File: config.mk
export PLATFORM = asap7
export DESIGN_NAME = logic_unit_arbiter
export DESIGN_NICKNAME = d
export VERILOG_FILES = /design/src/rtl/logic_unit_arbiter.sv
export SDC_FILE = /design/constraint.sdc
export NUM_CORES = 1
export LEC_CHECK = 0
export BUFFER_PORTS_ARGS = -buffer_cell BUFx4_ASAP7_75t_R
export CAP_MARGIN = 0
export CELL_PAD_IN_SITES_DETAIL_PLACEMENT = 1
export CELL_PAD_IN_SITES_GLOBAL_PLACEMENT = 1
export CORE_ASPECT_RATIO = 1.2
export CORE_MARGIN = 1
export CORE_UTILIZATION = 37
export CORNER = TC
export DETAILED_ROUTE_END_ITERATION = 7
export MAX_ROUTING_LAYER = M5
export PLACE_DENSITY_LB_ADDON = 0.1
export REMOVE_ABC_BUFFERS = 1
export SYNTH_ARGS = -nofsm -noshare
export SYNTH_HDL_FRONTEND = slang
export SYNTH_SLANG_ARGS = --single-unit
File: constraint.sdc
# times in ps, capacitances in fF
create_clock -name clk -period 320 [get_ports clk]
set_clock_uncertainty 5 [all_clocks]
set_input_delay 32 -clock clk [delete_from_list [all_inputs] [get_ports clk]]
set_output_delay 32 -clock clk [all_outputs]
set_load 0.5 [all_outputs]
File: src/rtl/logic_unit_arbiter.sv
// rtl/logic_unit_arbiter.sv - two-port round-robin arbiter in front of a shared logical-operation unit
//
// Purpose:
//   Two requesters share one combinational logic unit (AND / OR / XOR / ANDCM).
//   Port 0 is the execute stage, port 1 the auxiliary/microcode port. A
//   round-robin grant picks one request per cycle. The result of the accepted
//   request is registered into a single response slot, tagged with the
//   requester ID. The response slot can be back-pressured.
//
// Ports:
//   clk, rst                     clock; synchronous active-high reset
//   req0_valid / req0_ready      port 0 handshake
//   req0_op                      00 AND, 01 OR, 10 XOR, 11 ANDCM (a & ~b)
//   req0_a, req0_b               port 0 operands (bit 0 = MSB)
//   req1_*                       same as port 0, for port 1
//   rsp_valid / rsp_ready        response handshake
//   rsp_id                       requester that issued the held result
//   rsp_data                     registered result
//   cnt0, cnt1                   accepted-operation counters (wrap)

module logic_unit_arbiter #(
  parameter int WIDTH     = 32,
  parameter int CNT_WIDTH = 16
) (
  input  logic                 clk,
  input  logic                 rst,

  input  logic                 req0_valid,
  output logic                 req0_ready,
  input  logic [1:0]           req0_op,
  input  logic [0:WIDTH-1]     req0_a,
  input  logic [0:WIDTH-1]     req0_b,

  input  logic                 req1_valid,
  output logic                 req1_ready,
  input  logic [1:0]           req1_op,
  input  logic [0:WIDTH-1]     req1_a,
  input  logic [0:WIDTH-1]     req1_b,

  output logic                 rsp_valid,
  input  logic                 rsp_ready,
  output logic                 rsp_id,
  output logic [0:WIDTH-1]     rsp_data,

  output logic [CNT_WIDTH-1:0] cnt0,
  output logic [CNT_WIDTH-1:0] cnt1
);

  localparam logic [1:0] OP_AND   = 2'b00;
  localparam logic [1:0] OP_OR    = 2'b01;
  localparam logic [1:0] OP_XOR   = 2'b10;

  // Response slot occupancy. rsp_valid is a direct decode of the state flop.
  typedef enum logic {
    S_EMPTY = 1'b0,
    S_FULL  = 1'b1
  } state_t;

  state_t state;
  logic   last_grant;

  logic   grant0;
  logic   grant1;
  logic   slot_free;
  logic   accept0;
  logic   accept1;
  logic   accept_any;

  logic [1:0]       sel_op;
  logic [0:WIDTH-1] sel_a;
  logic [0:WIDTH-1] sel_b;
  logic [0:WIDTH-1] lu_result;

  // Shared logic unit. All four encodings are legal; ANDCM takes the last arm.
  function automatic logic [0:WIDTH-1] lu_eval(
    input logic [1:0]       op,
    input logic [0:WIDTH-1] a,
    input logic [0:WIDTH-1] b
  );
    logic [0:WIDTH-1] r;
    case (op)
      OP_AND:  r = a & b;
      OP_OR:   r = a | b;
      OP_XOR:  r = a ^ b;
      default: r = a & ~b;
    endcase
    return r;
  endfunction

  assign rsp_valid = (state == S_FULL);

  // Round-robin: a lone requester always wins; on contention the port that
  // did not win last time is preferred. last_grant only moves on accept, so a
  // stalled grant does not flip priority.
  always_comb begin
    grant0 = 1'b0;
    grant1 = 1'b0;
    if (req0_valid && req1_valid) begin
      grant0 = (last_grant == 1'b1);
      grant1 = (last_grant == 1'b0);
    end else begin
      grant0 = req0_valid;
      grant1 = req1_valid;
    end
  end

  // The slot can take a new result if it is empty or being drained this cycle.
  assign slot_free = !rsp_valid || rsp_ready;

  // Readies are gated by rst so nothing is handshaken during reset.
  assign req0_ready = !rst && grant0 && slot_free;
  assign req1_ready = !rst && grant1 && slot_free;

  assign accept0    = req0_valid && req0_ready;
  assign accept1    = req1_valid && req1_ready;
  assign accept_any = accept0 || accept1;

  // Operand mux in front of the single logic unit. Operands only reach the
  // outputs through rsp_data, never combinationally.
  always_comb begin
    sel_op = req0_op;
    sel_a  = req0_a;
    sel_b  = req0_b;
    if (accept1) begin
      sel_op = req1_op;
      sel_a  = req1_a;
      sel_b  = req1_b;
    end
  end

  assign lu_result = lu_eval(sel_op, sel_a, sel_b);

  always_ff @(posedge clk) begin
    if (rst) begin
      state      <= S_EMPTY;
      rsp_data   <= '0;
      rsp_id     <= 1'b0;
      last_grant <= 1'b1;
      cnt0       <= '0;
      cnt1       <= '0;
    end else begin
      case (state)
        S_EMPTY: begin
          if (accept_any) begin
            state <= S_FULL;
          end
        end
        S_FULL: begin
          // Drain and accept in the same edge keeps the slot full; the new
          // result simply replaces the old one.
          if (!accept_any && rsp_ready) begin
            state <= S_EMPTY;
          end
        end
        default: state <= S_EMPTY;
      endcase

      if (accept_any) begin
        rsp_data   <= lu_result;
        rsp_id     <= accept1;
        last_grant <= accept1;
      end

      // Counters wrap naturally at 2^CNT_WIDTH.
      if (accept0) begin
        cnt0 <= cnt0 + 1'b1;
      end
      if (accept1) begin
        cnt1 <= cnt1 + 1'b1;
      end
    end
  end

endmodule

==> summary.txt, run 1 <==
Routing
  – Vias/cell: 7.26
  – WL M2: 1.05 mm
  – Final wirelength: 2.68 mm
  – First drt pass iteration count: 3
  – Via count: 8167
  – Iteration-0 DRC count of the detailed router: 106
  – M4 wire len: 226 um
  – WL/cell: 2.38 um
  – DRC errors left: 0
  – Wire length on M3: 1.26 mm
  – Final ANT Viol Nets: 0

Synth
  – Seq/Total Area, Yosys: 0.210
  – Post-Syn Area: 92.9 sq um
  – FFs w/ async S/R, synth: 0
  – Yosys warns: 1
  – Synthesized area per cell: 0.116 sq um
  – Prevailing post-synth register cell: DFFHQNx1
  – Netlist cell types: 25
  – Syn Inst Count: 799
  – Seq cells post-synth: 67

Power and ir drop
  – Maximum VDD drop: 1.75 mV
  – PwrDens: 6910 nW/um^2
  – Leakage power: 108 nW

STA
  – Final setup fails: 0
  – Min cycle time layout: 306 ps
  – Setup TNS: 0 ps
  – Hold Slack: 4.56 ps
  – Fmax: 3270 MHz
  – Fin. Hold Viols: 0
  – RSZ-0062 raised after global routing: no
  – Rel. slew slack: 0.689
  – Slew Limit Fails: 0
  – Worst-Margin Slew: 99.5 ps
  – Final worst path period share: 0.956

Worst setup path
  – Critical Path Source Type: flip-flop
  – Largest fanout on the critical path: 37
  – Crit path kind: flip-flop to output port
  – Req. time, crit path: 283 ps
  – Crit end category: output port
  – Worst Path Arrival: 269 ps

Layout
  – Util after Layout: 0.486
  – Antenna diode instance count: 0
  – Area Overhead vs Synth: 28.3%
  – Fillers: 1740
  – Fraction of final layout cells sized beyond drive strength 1: 0.394
  – Number of nets in the layout: 1131
  – Final std cells w/o fill: 1125

Global routing
  – M4 Track Usage GR: 0.0288
  – GRT busiest layer: M2
  – Vias in the first global route: 8087
  – GR Layer Usage M3: 0.203
  – Grt ovf: 0
  – Largest net degree at the start of global routing: 47
  – Overall routing resource usage: 0.132
  – Global-route wire length before repair: 4.07 mm
  – GR Util M2: 0.225

Clock tree
  – Max clock buf depth: 2
  – CTS tree: built
  – CTS Sinks: 67
  – Worst-Skew Late Latency: 65 ps
  – H-tree depth: 3
  – CTS buffer count: 9
  – Clk pin slew, worst setup/hold paths: 28 ps
  – Clk root buf: BUFx4

Die
  – Die width: 16.5 um
  – Core ar.: 245 sq um
  – Die area: 319 sq um
  – IO Pins: 205
  – Site row count: 63
  – Starting Density: 0.379
  – DIE HEIGHT: 19.4 um

Place
  – DP Wirelength: 1.94 mm
  – Port bufs: 204
  – # placed instances: 1104
  – GP Congestion: 0.583

Outcome
  – Outcome: completed

Worst hold path
  – Worst Hold Class: primary input to flip-flop

Job
  – Max-cap violation count: 0
## Yosys cell counts, types with 2 or more instances
master	instances	area (sq um)
AND4x1	64	6.53
OR5x1	8	0.933
OAI21x1	15	1.75
OA31x2	32	7.00
DFFHQNx1	67	19.5
AND2x2	10	0.875
AND3x1	116	10.1
AO21x1	36	3.15
OA211x2	2	0.233
XNOR2x2	74	11.9
BUFx6f	2	0.292
OR2x2	7	0.612
NOR2x1	6	0.525
AOI21x1	33	3.85
AND3x2	2	0.204
XNOR2x1	2	0.350
NAND2x1	73	6.39
INVx1	71	3.11
OR4x1	39	3.98
OR3x1	76	6.65
BUFx2	60	4.37
## cells in the final DEF, fill, tap and decap left out, drive strengths merged
master	n
XNOR2	76
AND4	64
OAI21	15
OA21	1
OA31	32
NOR2	7
INV	75
BUF	259
AND3	118
OR4	39
DFFHQN	67
AOI21	33
NAND2	73
AND2	10
OA211	2
OR3	76
OR2	7
AO21	36
AO211	1
OR5	8
## worst max-delay path, stage by stage (launching register included)
cell	delay, ps
DFFHQNx1	59
OAI21x1	23
AO211x2	35
INVx4	15
BUFx12f	25
BUFx4	35
## where the power goes
part	internal, mW	switching, mW	leakage [nW]	total [mW]
Clock	0.104	0.105	2.58	0.209
Combinational	0.187	0.139	90.7	0.326
Sequential	0.274	0.0158	15.0	0.290
## layout make-up
class                      count  area [sq um]  share of cell area
sequential                    67          19.5               0.164
clock buffer                  12          1.63              0.0137
clock inverter                 4         0.350             0.00293
inverter                      71          3.15              0.0264
multi-input combinational    598          65.5               0.549
tap                          126          3.67              0.0308
timing repair buffer         247          25.4               0.213
## state kept, by name, summed over array words and instances, names as in the netlist
signal      flops
rsp_data       32
cnt0           16
cnt1           16
last_grant      1
rsp_id          1
rsp_valid       1
## per-stage QoR
stage	cell area (sq um)	total power [mW]	worst slack, ps
final	119	0.825	14.1
after global routing	119	0.851	4.35
after CTS	119	0.828	4.37
after detailed placement	117	0.625	15.7
after global placement	117	0.624	17.1
after floorplan	88.2	0.484	-462
## repair_timing
action / in CTS / in global routing
hold buffers: 1 / 0
hold endpoints to repair: 1 / 0
setup buffers: 0 / 4
setup endpoints to repair: 1 / 1
gates resized for setup: 2 / 1
## cell families (layout without fill, tap and decap cells)
group	after synthesis	after routing	synth area share
compound gates	120	120	0.176
xor+xnor	76	76	0.131
buf+inv	134	334	0.0846
flops	67	67	0.210
simple gates	402	402	0.398
## final timing paths
kind	startpoint	endpoint	slack, ps	depth (start not counted)
setup / recovery	rsp_valid$_SDFF_PP0_	req1_ready	14	5
setup reg to reg	cnt1[5]$_SDFFE_PP0P_	cnt1[15]$_SDFFE_PP0P_	16	6
hold / removal	req1_valid	last_grant$_SDFFE_PP1P_	5	4
hold reg to reg	cnt0[14]$_SDFFE_PP0P_	cnt0[14]$_SDFFE_PP0P_	64	2
## metal layers
layer / vias to the layer above / part of all wire
M7: - / 0
M6: 0 / 0
M5: 0 / 0.055
M4: 122 / 0.084
M3: 438 / 0.47
M2: 4374 / 0.39
M1: 3233 / -
No activity file was read; power rests on OpenSTA's default activity.
==> run 2: changes to the inputs <==
Settings changed: CORE_ASPECT_RATIO 1.2 to unset.
==> summary.txt, run 2 (synthesis results as in run 1) <==
Outcome
  – Outcome: completed

STA
  – Rel. slew slack: 0.570
  – RSZ-0062 raised after global routing: no
  – Final worst path period share: 0.960
  – Min cycle time layout: 307 ps
  – Fmax: 3260 MHz
  – Worst-Margin Slew: 138 ps
  – Fin. Hold Viols: 0
  – Final setup fails: 0
  – Worst Slack Setup Final: 12.8 ps
  – Slew Limit Fails: 0

Job
  – Max-cap violation count: 0

Die
  – Core ar.: 247 sq um
  – Die area: 319 sq um
  – IO Pins: 205
  – DIE HEIGHT: 17.8 um
  – Starting Density: 0.376
  – Die width: 17.8 um
  – Site row count: 58

Worst setup path
  – Worst R2R Start: rsp_valid$_SDFF_PP0_
  – RR Endpoint: rsp_data[4]$_SDFFE_PP0P_
  – Crit path kind: flip-flop to output port
  – Req. time, crit path: 283 ps
  – Crit end category: output port
  – Largest fanout on the critical path: 20
  – R2R Setup Slk: 14 ps
  – Reg2Reg Depth: 7
  – Critical Path Source Type: flip-flop
  – Worst Path Arrival: 270 ps

Routing
  – Via count: 8293
  – Iteration-0 DRC count of the detailed router: 86
  – Final wirelength: 2.76 mm
  – First drt pass iteration count: 4
  – Vias/cell: 7.44
  – DRC errors left: 0
  – WL/cell: 2.48 um
  – Final ANT Viol Nets: 0

Layout
  – Max reg flops: 32
  – Fillers: 1773
  – Most frequent cells in the layout: BUFx4 (215), AND3x1 (116), OR3x1 (76), XNOR2x2 (74), NAND2x1 (73)
  – Final std cells w/o fill: 1115
  – Largest regs: rsp_data x32, cnt0 x16, cnt1 x16
  – Number of nets in the layout: 1132
  – Antenna diode instance count: 0
  – Area Overhead vs Synth: 27.9%
  – Largest Register: rsp_data
  – Commonest non-fill, non-tap cell in the layout: BUFx4
  – Fraction of final layout cells sized beyond drive strength 1: 0.394

Clock tree
  – Max clock buf depth: 2
  – CTS buffer count: 9
  – CTS Sinks: 67
  – H-tree depth: 3
  – CTS tree: built
  – Clk root buf: BUFx4
  – Worst-Skew Late Latency: 65 ps
  – Clk pin slew, worst setup/hold paths: 25 ps

Place
  – DP Wirelength: 2.04 mm
  – Port bufs: 204
  – # placed instances: 1096
  – GP Congestion: 0.587
  – Dpl ws: 16.0 ps

Worst hold path
  – Worst Hold Class: primary input to flip-flop
  – Min-delay src: req1_valid
  – Hold Path Sink: last_grant$_SDFFE_PP1P_
  – Hold path cells: 4

Power and ir drop
  – Leakage power: 108 nW
  – PwrDens: 6830 nW/um^2
  – Total power: 0.811 mW
  – Maximum VDD drop: 3.64 mV

Global routing
  – Largest net degree at the start of global routing: 34
  – Overall routing resource usage: 0.134
  – Vias in the first global route: 8176
  – Grt ovf: 0
  – Global-route wire length before repair: 4.21 mm
[run 2: changes by cell type in the layout (fill, tap and decap cells not counted)]
cell    previous run  this run
BUFx10             1         0
INVx4              1         0
INVx6              0         1
BUFx2              2         1
BUFx4            213       215
BUFx6f            11         9
BUFx4f             0         1
INVx3              2         3
[run 2: where the power goes]
group,internal [mW],total (mW),switching [mW]
logic,0.187,0.327,0.140
clock network,0.0894,0.194,0.104
registers,0.274,0.290,0.0164
total,0.550,0.811,0.261
[run 2: worst max-delay path by stage]
| stage | end | depth (start not counted) | startpoint | slack (ps) |
|---|---|---|---|---|
| after detailed placement | cnt1[15]$_SDFFE_PP0P_ | 6 | cnt1[5]$_SDFFE_PP0P_ | 16 |
| after CTS | req1_ready | 5 | rsp_valid$_SDFF_PP0_ | 6 |
| after global routing | req1_ready | 5 | rsp_valid$_SDFF_PP0_ | 3 |
| after floorplan | rsp_data[15]$_SDFFE_PP0P_ | 6 | rsp_valid$_SDFF_PP0_ | -462 |
| final | req1_ready | 5 | rsp_valid$_SDFF_PP0_ | 13 |
| after global placement | cnt1[15]$_SDFFE_PP0P_ | 6 | cnt1[5]$_SDFFE_PP0P_ | 17 |
[run 2: layout make-up]
type,instances,area [sq um],share of cell area
inverters,71,3.18,0.0268
repair buffers,248,25.4,0.214
flip-flops and latches,67,19.5,0.164
well taps,116,3.38,0.0285
clock inverters,5,0.423,0.00356
clock buffers,10,1.36,0.0114
multi-input cells,598,65.5,0.551
[run 2: worst max-delay path, stage by stage (launching register included)]
cell,delay (ps)
DFFHQNx1,59
OAI21x1,22
AO211x2,40
INVx6,20
BUFx12f,29
BUFx4,27
[run 2: routing by layer]
metal / wire [um] / vias up / track usage
M3: 1370 / 425 / 0.215
M2: 1100 / 4517 / 0.230
M4: 179 / 119 / 0.0226
M7: 0 / - / -
M6: 0 / 0 / -
M5: 123 / 0 / 0.0323
M1: - / 3232 / -
[run 2: through the flow]
step                setup TNS, ps  hold slack, ps  cell area, sq um   util
floorplan                  -16559            21.7              88.2      -
global placement                0            64.7               117  0.472
detailed placement              0            65.7               117  0.472
CTS                             0            6.58               119  0.481
global route                    0            7.60               119  0.481
finish                          0            10.4               119  0.481
[run 2: what timing repair did]
action,in CTS,in global routing
hold buffers,1,0
resized for setup,2,3
setup buffers,1,0
cloned,1,1
hold endpoints to repair,1,0
setup endpoints to repair,1,1
pin swaps,0,2
==> run 3: changes to the inputs <==
Settings changed: RECOVER_POWER set to 50.
==> summary.txt, run 3 (synthesis results as in run 1) <==
Clock tree
  – CTS Sinks: 67
  – Worst-Skew Late Latency: 65 ps
  – Clk root buf: BUFx4
  – H-tree depth: 3
  – CTS tree: built
  – Clk pin slew, worst setup/hold paths: 25 ps
  – Max clock buf depth: 2
  – CTS buffer count: 9

Layout
  – Fillers: 1773
  – Largest Register: rsp_data
  – Largest regs: rsp_data x32, cnt0 x16, cnt1 x16
  – Area Overhead vs Synth: 27.8%
  – Design area: 119 sq um
  – Final std cells w/o fill: 1115
  – Fraction of final layout cells sized beyond drive strength 1: 0.394
  – Multi-input gate area: 65.5 sq um
  – Register area: 19.5 sq um
  – Number of nets in the layout: 1132
  – Most frequent cells in the layout: BUFx4 (215), AND3x1 (116), OR3x1 (76), XNOR2x2 (74), NAND2x1 (73)
  – Commonest non-fill, non-tap cell in the layout: BUFx4
  – Max reg flops: 32
  – Antenna diode instance count: 0

Routing
  – Vias/cell: 7.45
  – DRC errors left: 0
  – Final wirelength: 2.76 mm
  – First drt pass iteration count: 4
  – Via count: 8306
  – WL/cell: 2.48 um
  – Final ANT Viol Nets: 0
  – Iteration-0 DRC count of the detailed router: 91

Die
  – Die area: 319 sq um
  – Starting Density: 0.376
  – Die width: 17.8 um
  – DIE HEIGHT: 17.8 um
  – IO Pins: 205
  – Core ar.: 247 sq um
  – Site row count: 58

STA
  – Worst-Margin Slew: 136 ps
  – Fmax: 3260 MHz
  – RSZ-0062 raised after global routing: no
  – Fin. Hold Viols: 0
  – Min cycle time layout: 306 ps
  – Worst Slack Setup Final: 13.6 ps
  – Final setup fails: 0
  – Rel. slew slack: 0.575
  – Slew Limit Fails: 0
  – Final worst path period share: 0.958
  – Setup TNS: 0 ps

Place
  – DP Wirelength: 2.04 mm
  – Post-place instance area: 117 sq um
  – Port bufs: 204
  – # placed instances: 1096
  – Dpl ws: 16.0 ps
  – GP Congestion: 0.587

Power and ir drop
  – NetSw: 0.261 mW
  – Share of power burned in combinational logic: 0.403
  – PwrDens: 6830 nW/um^2
  – Leakage power: 108 nW
  – Maximum VDD drop: 3.64 mV
  – Sw Ratio: 0.322
  – Internal Dissipation: 0.550 mW
  – Clock Power Share: 0.239
  – Seq pwr share: 0.358

Worst setup path
  – Worst Path Arrival: 269 ps
  – Req. time, crit path: 283 ps
  – Critical Path Source Type: flip-flop
  – Bufs and invs on worst path: 3
  – Delay-heaviest family, CP: buffers and inverters
  – Critical Path, Cell by Cell: OAI21x1 -> AO211x2 -> INVx6 -> BUFx12f -> BUFx4
  – CP max stage cell: DFFHQNx1
  – Crit end category: output port
  – Worst path max stage delay: 58 ps
  – Largest fanout on the critical path: 20
  – Crit path kind: flip-flop to output port

Global routing
  – Grt ovf: 0
  – Vias in the first global route: 8176
  – Global-route wire length before repair: 4.21 mm
  – Largest net degree at the start of global routing: 34
  – Overall routing resource usage: 0.134

Job
  – Max-cap violation count: 0

Worst hold path
  – Worst Hold Class: primary input to flip-flop

Outcome
  – Outcome: completed
run 3: changes by cell type in the layout (fill, tap and decap cells not counted):
| cell | change |
|---|---|
| BUFx3 | -5 |
| BUFx2 | +5 |
run 3: worst paths after layout:
check | to | cells after the start | from | slack (ps)
max | req1_ready | 5 | rsp_valid$_SDFF_PP0_ | 14
max reg2reg | cnt1[14]$_SDFFE_PP0P_ | 6 | cnt1[5]$_SDFFE_PP0P_ | 14
min reg2reg | cnt1[10]$_SDFFE_PP0P_ | 2 | cnt1[10]$_SDFFE_PP0P_ | 64
min | last_grant$_SDFFE_PP1P_ | 4 | req1_valid | 10
run 3: power groups by stage:
stage	registers, mW	clock network, mW	logic [mW]
5_1_grt	0.291	0.205	0.341
2_1_floorplan	0.298	0	0.186
6_report	0.290	0.194	0.327
3_5_place_dp	0.301	0	0.326
4_1_cts	0.290	0.198	0.328
3_3_place_gp	0.301	0	0.324
run 3: metal layers:
metal | global-route usage | routed length, um
M4 | 0.0226 | 182
M2 | 0.230 | 1090
M5 | 0.0323 | 123
M3 | 0.215 | 1360
M6 | - | 0
M7 | - | 0
run 3: stage by stage:
stage / power (mW) / hold WS, ps / utilization
after detailed placement: 0.626 / 65.7 / 0.472
after floorplan: 0.484 / 21.7 / -
after global placement: 0.625 / 64.7 / 0.472
after CTS: 0.816 / 6.58 / 0.481
final: 0.811 / 10.4 / 0.481
after global routing: 0.837 / 7.74 / 0.481
run 3: repair_timing:
| item | in CTS | in global routing |
|---|---|---|
| hold buffers | 1 | 0 |
| cloned | 1 | 1 |
| hold endpoints to repair | 1 | 0 |
| gates resized for setup | 2 | 3 |
| setup endpoints to repair | 1 | 1 |
| setup buffers | 1 | 0 |
| pin swaps | 0 | 2 |
run 3: worst min-delay path, stage by stage:
cell     delay (ps)
BUFx4            24
OAI21x1          10
NAND2x1           7
AO21x1           20
run 3: final cells by class:
class	instances	share of cell area
multi-input combinational	598	0.552
timing repair buffer	248	0.213
sequential	67	0.165
tap	116	0.0285
inverter	71	0.0268
clock buffer	10	0.0114
clock inverter	5	0.00356
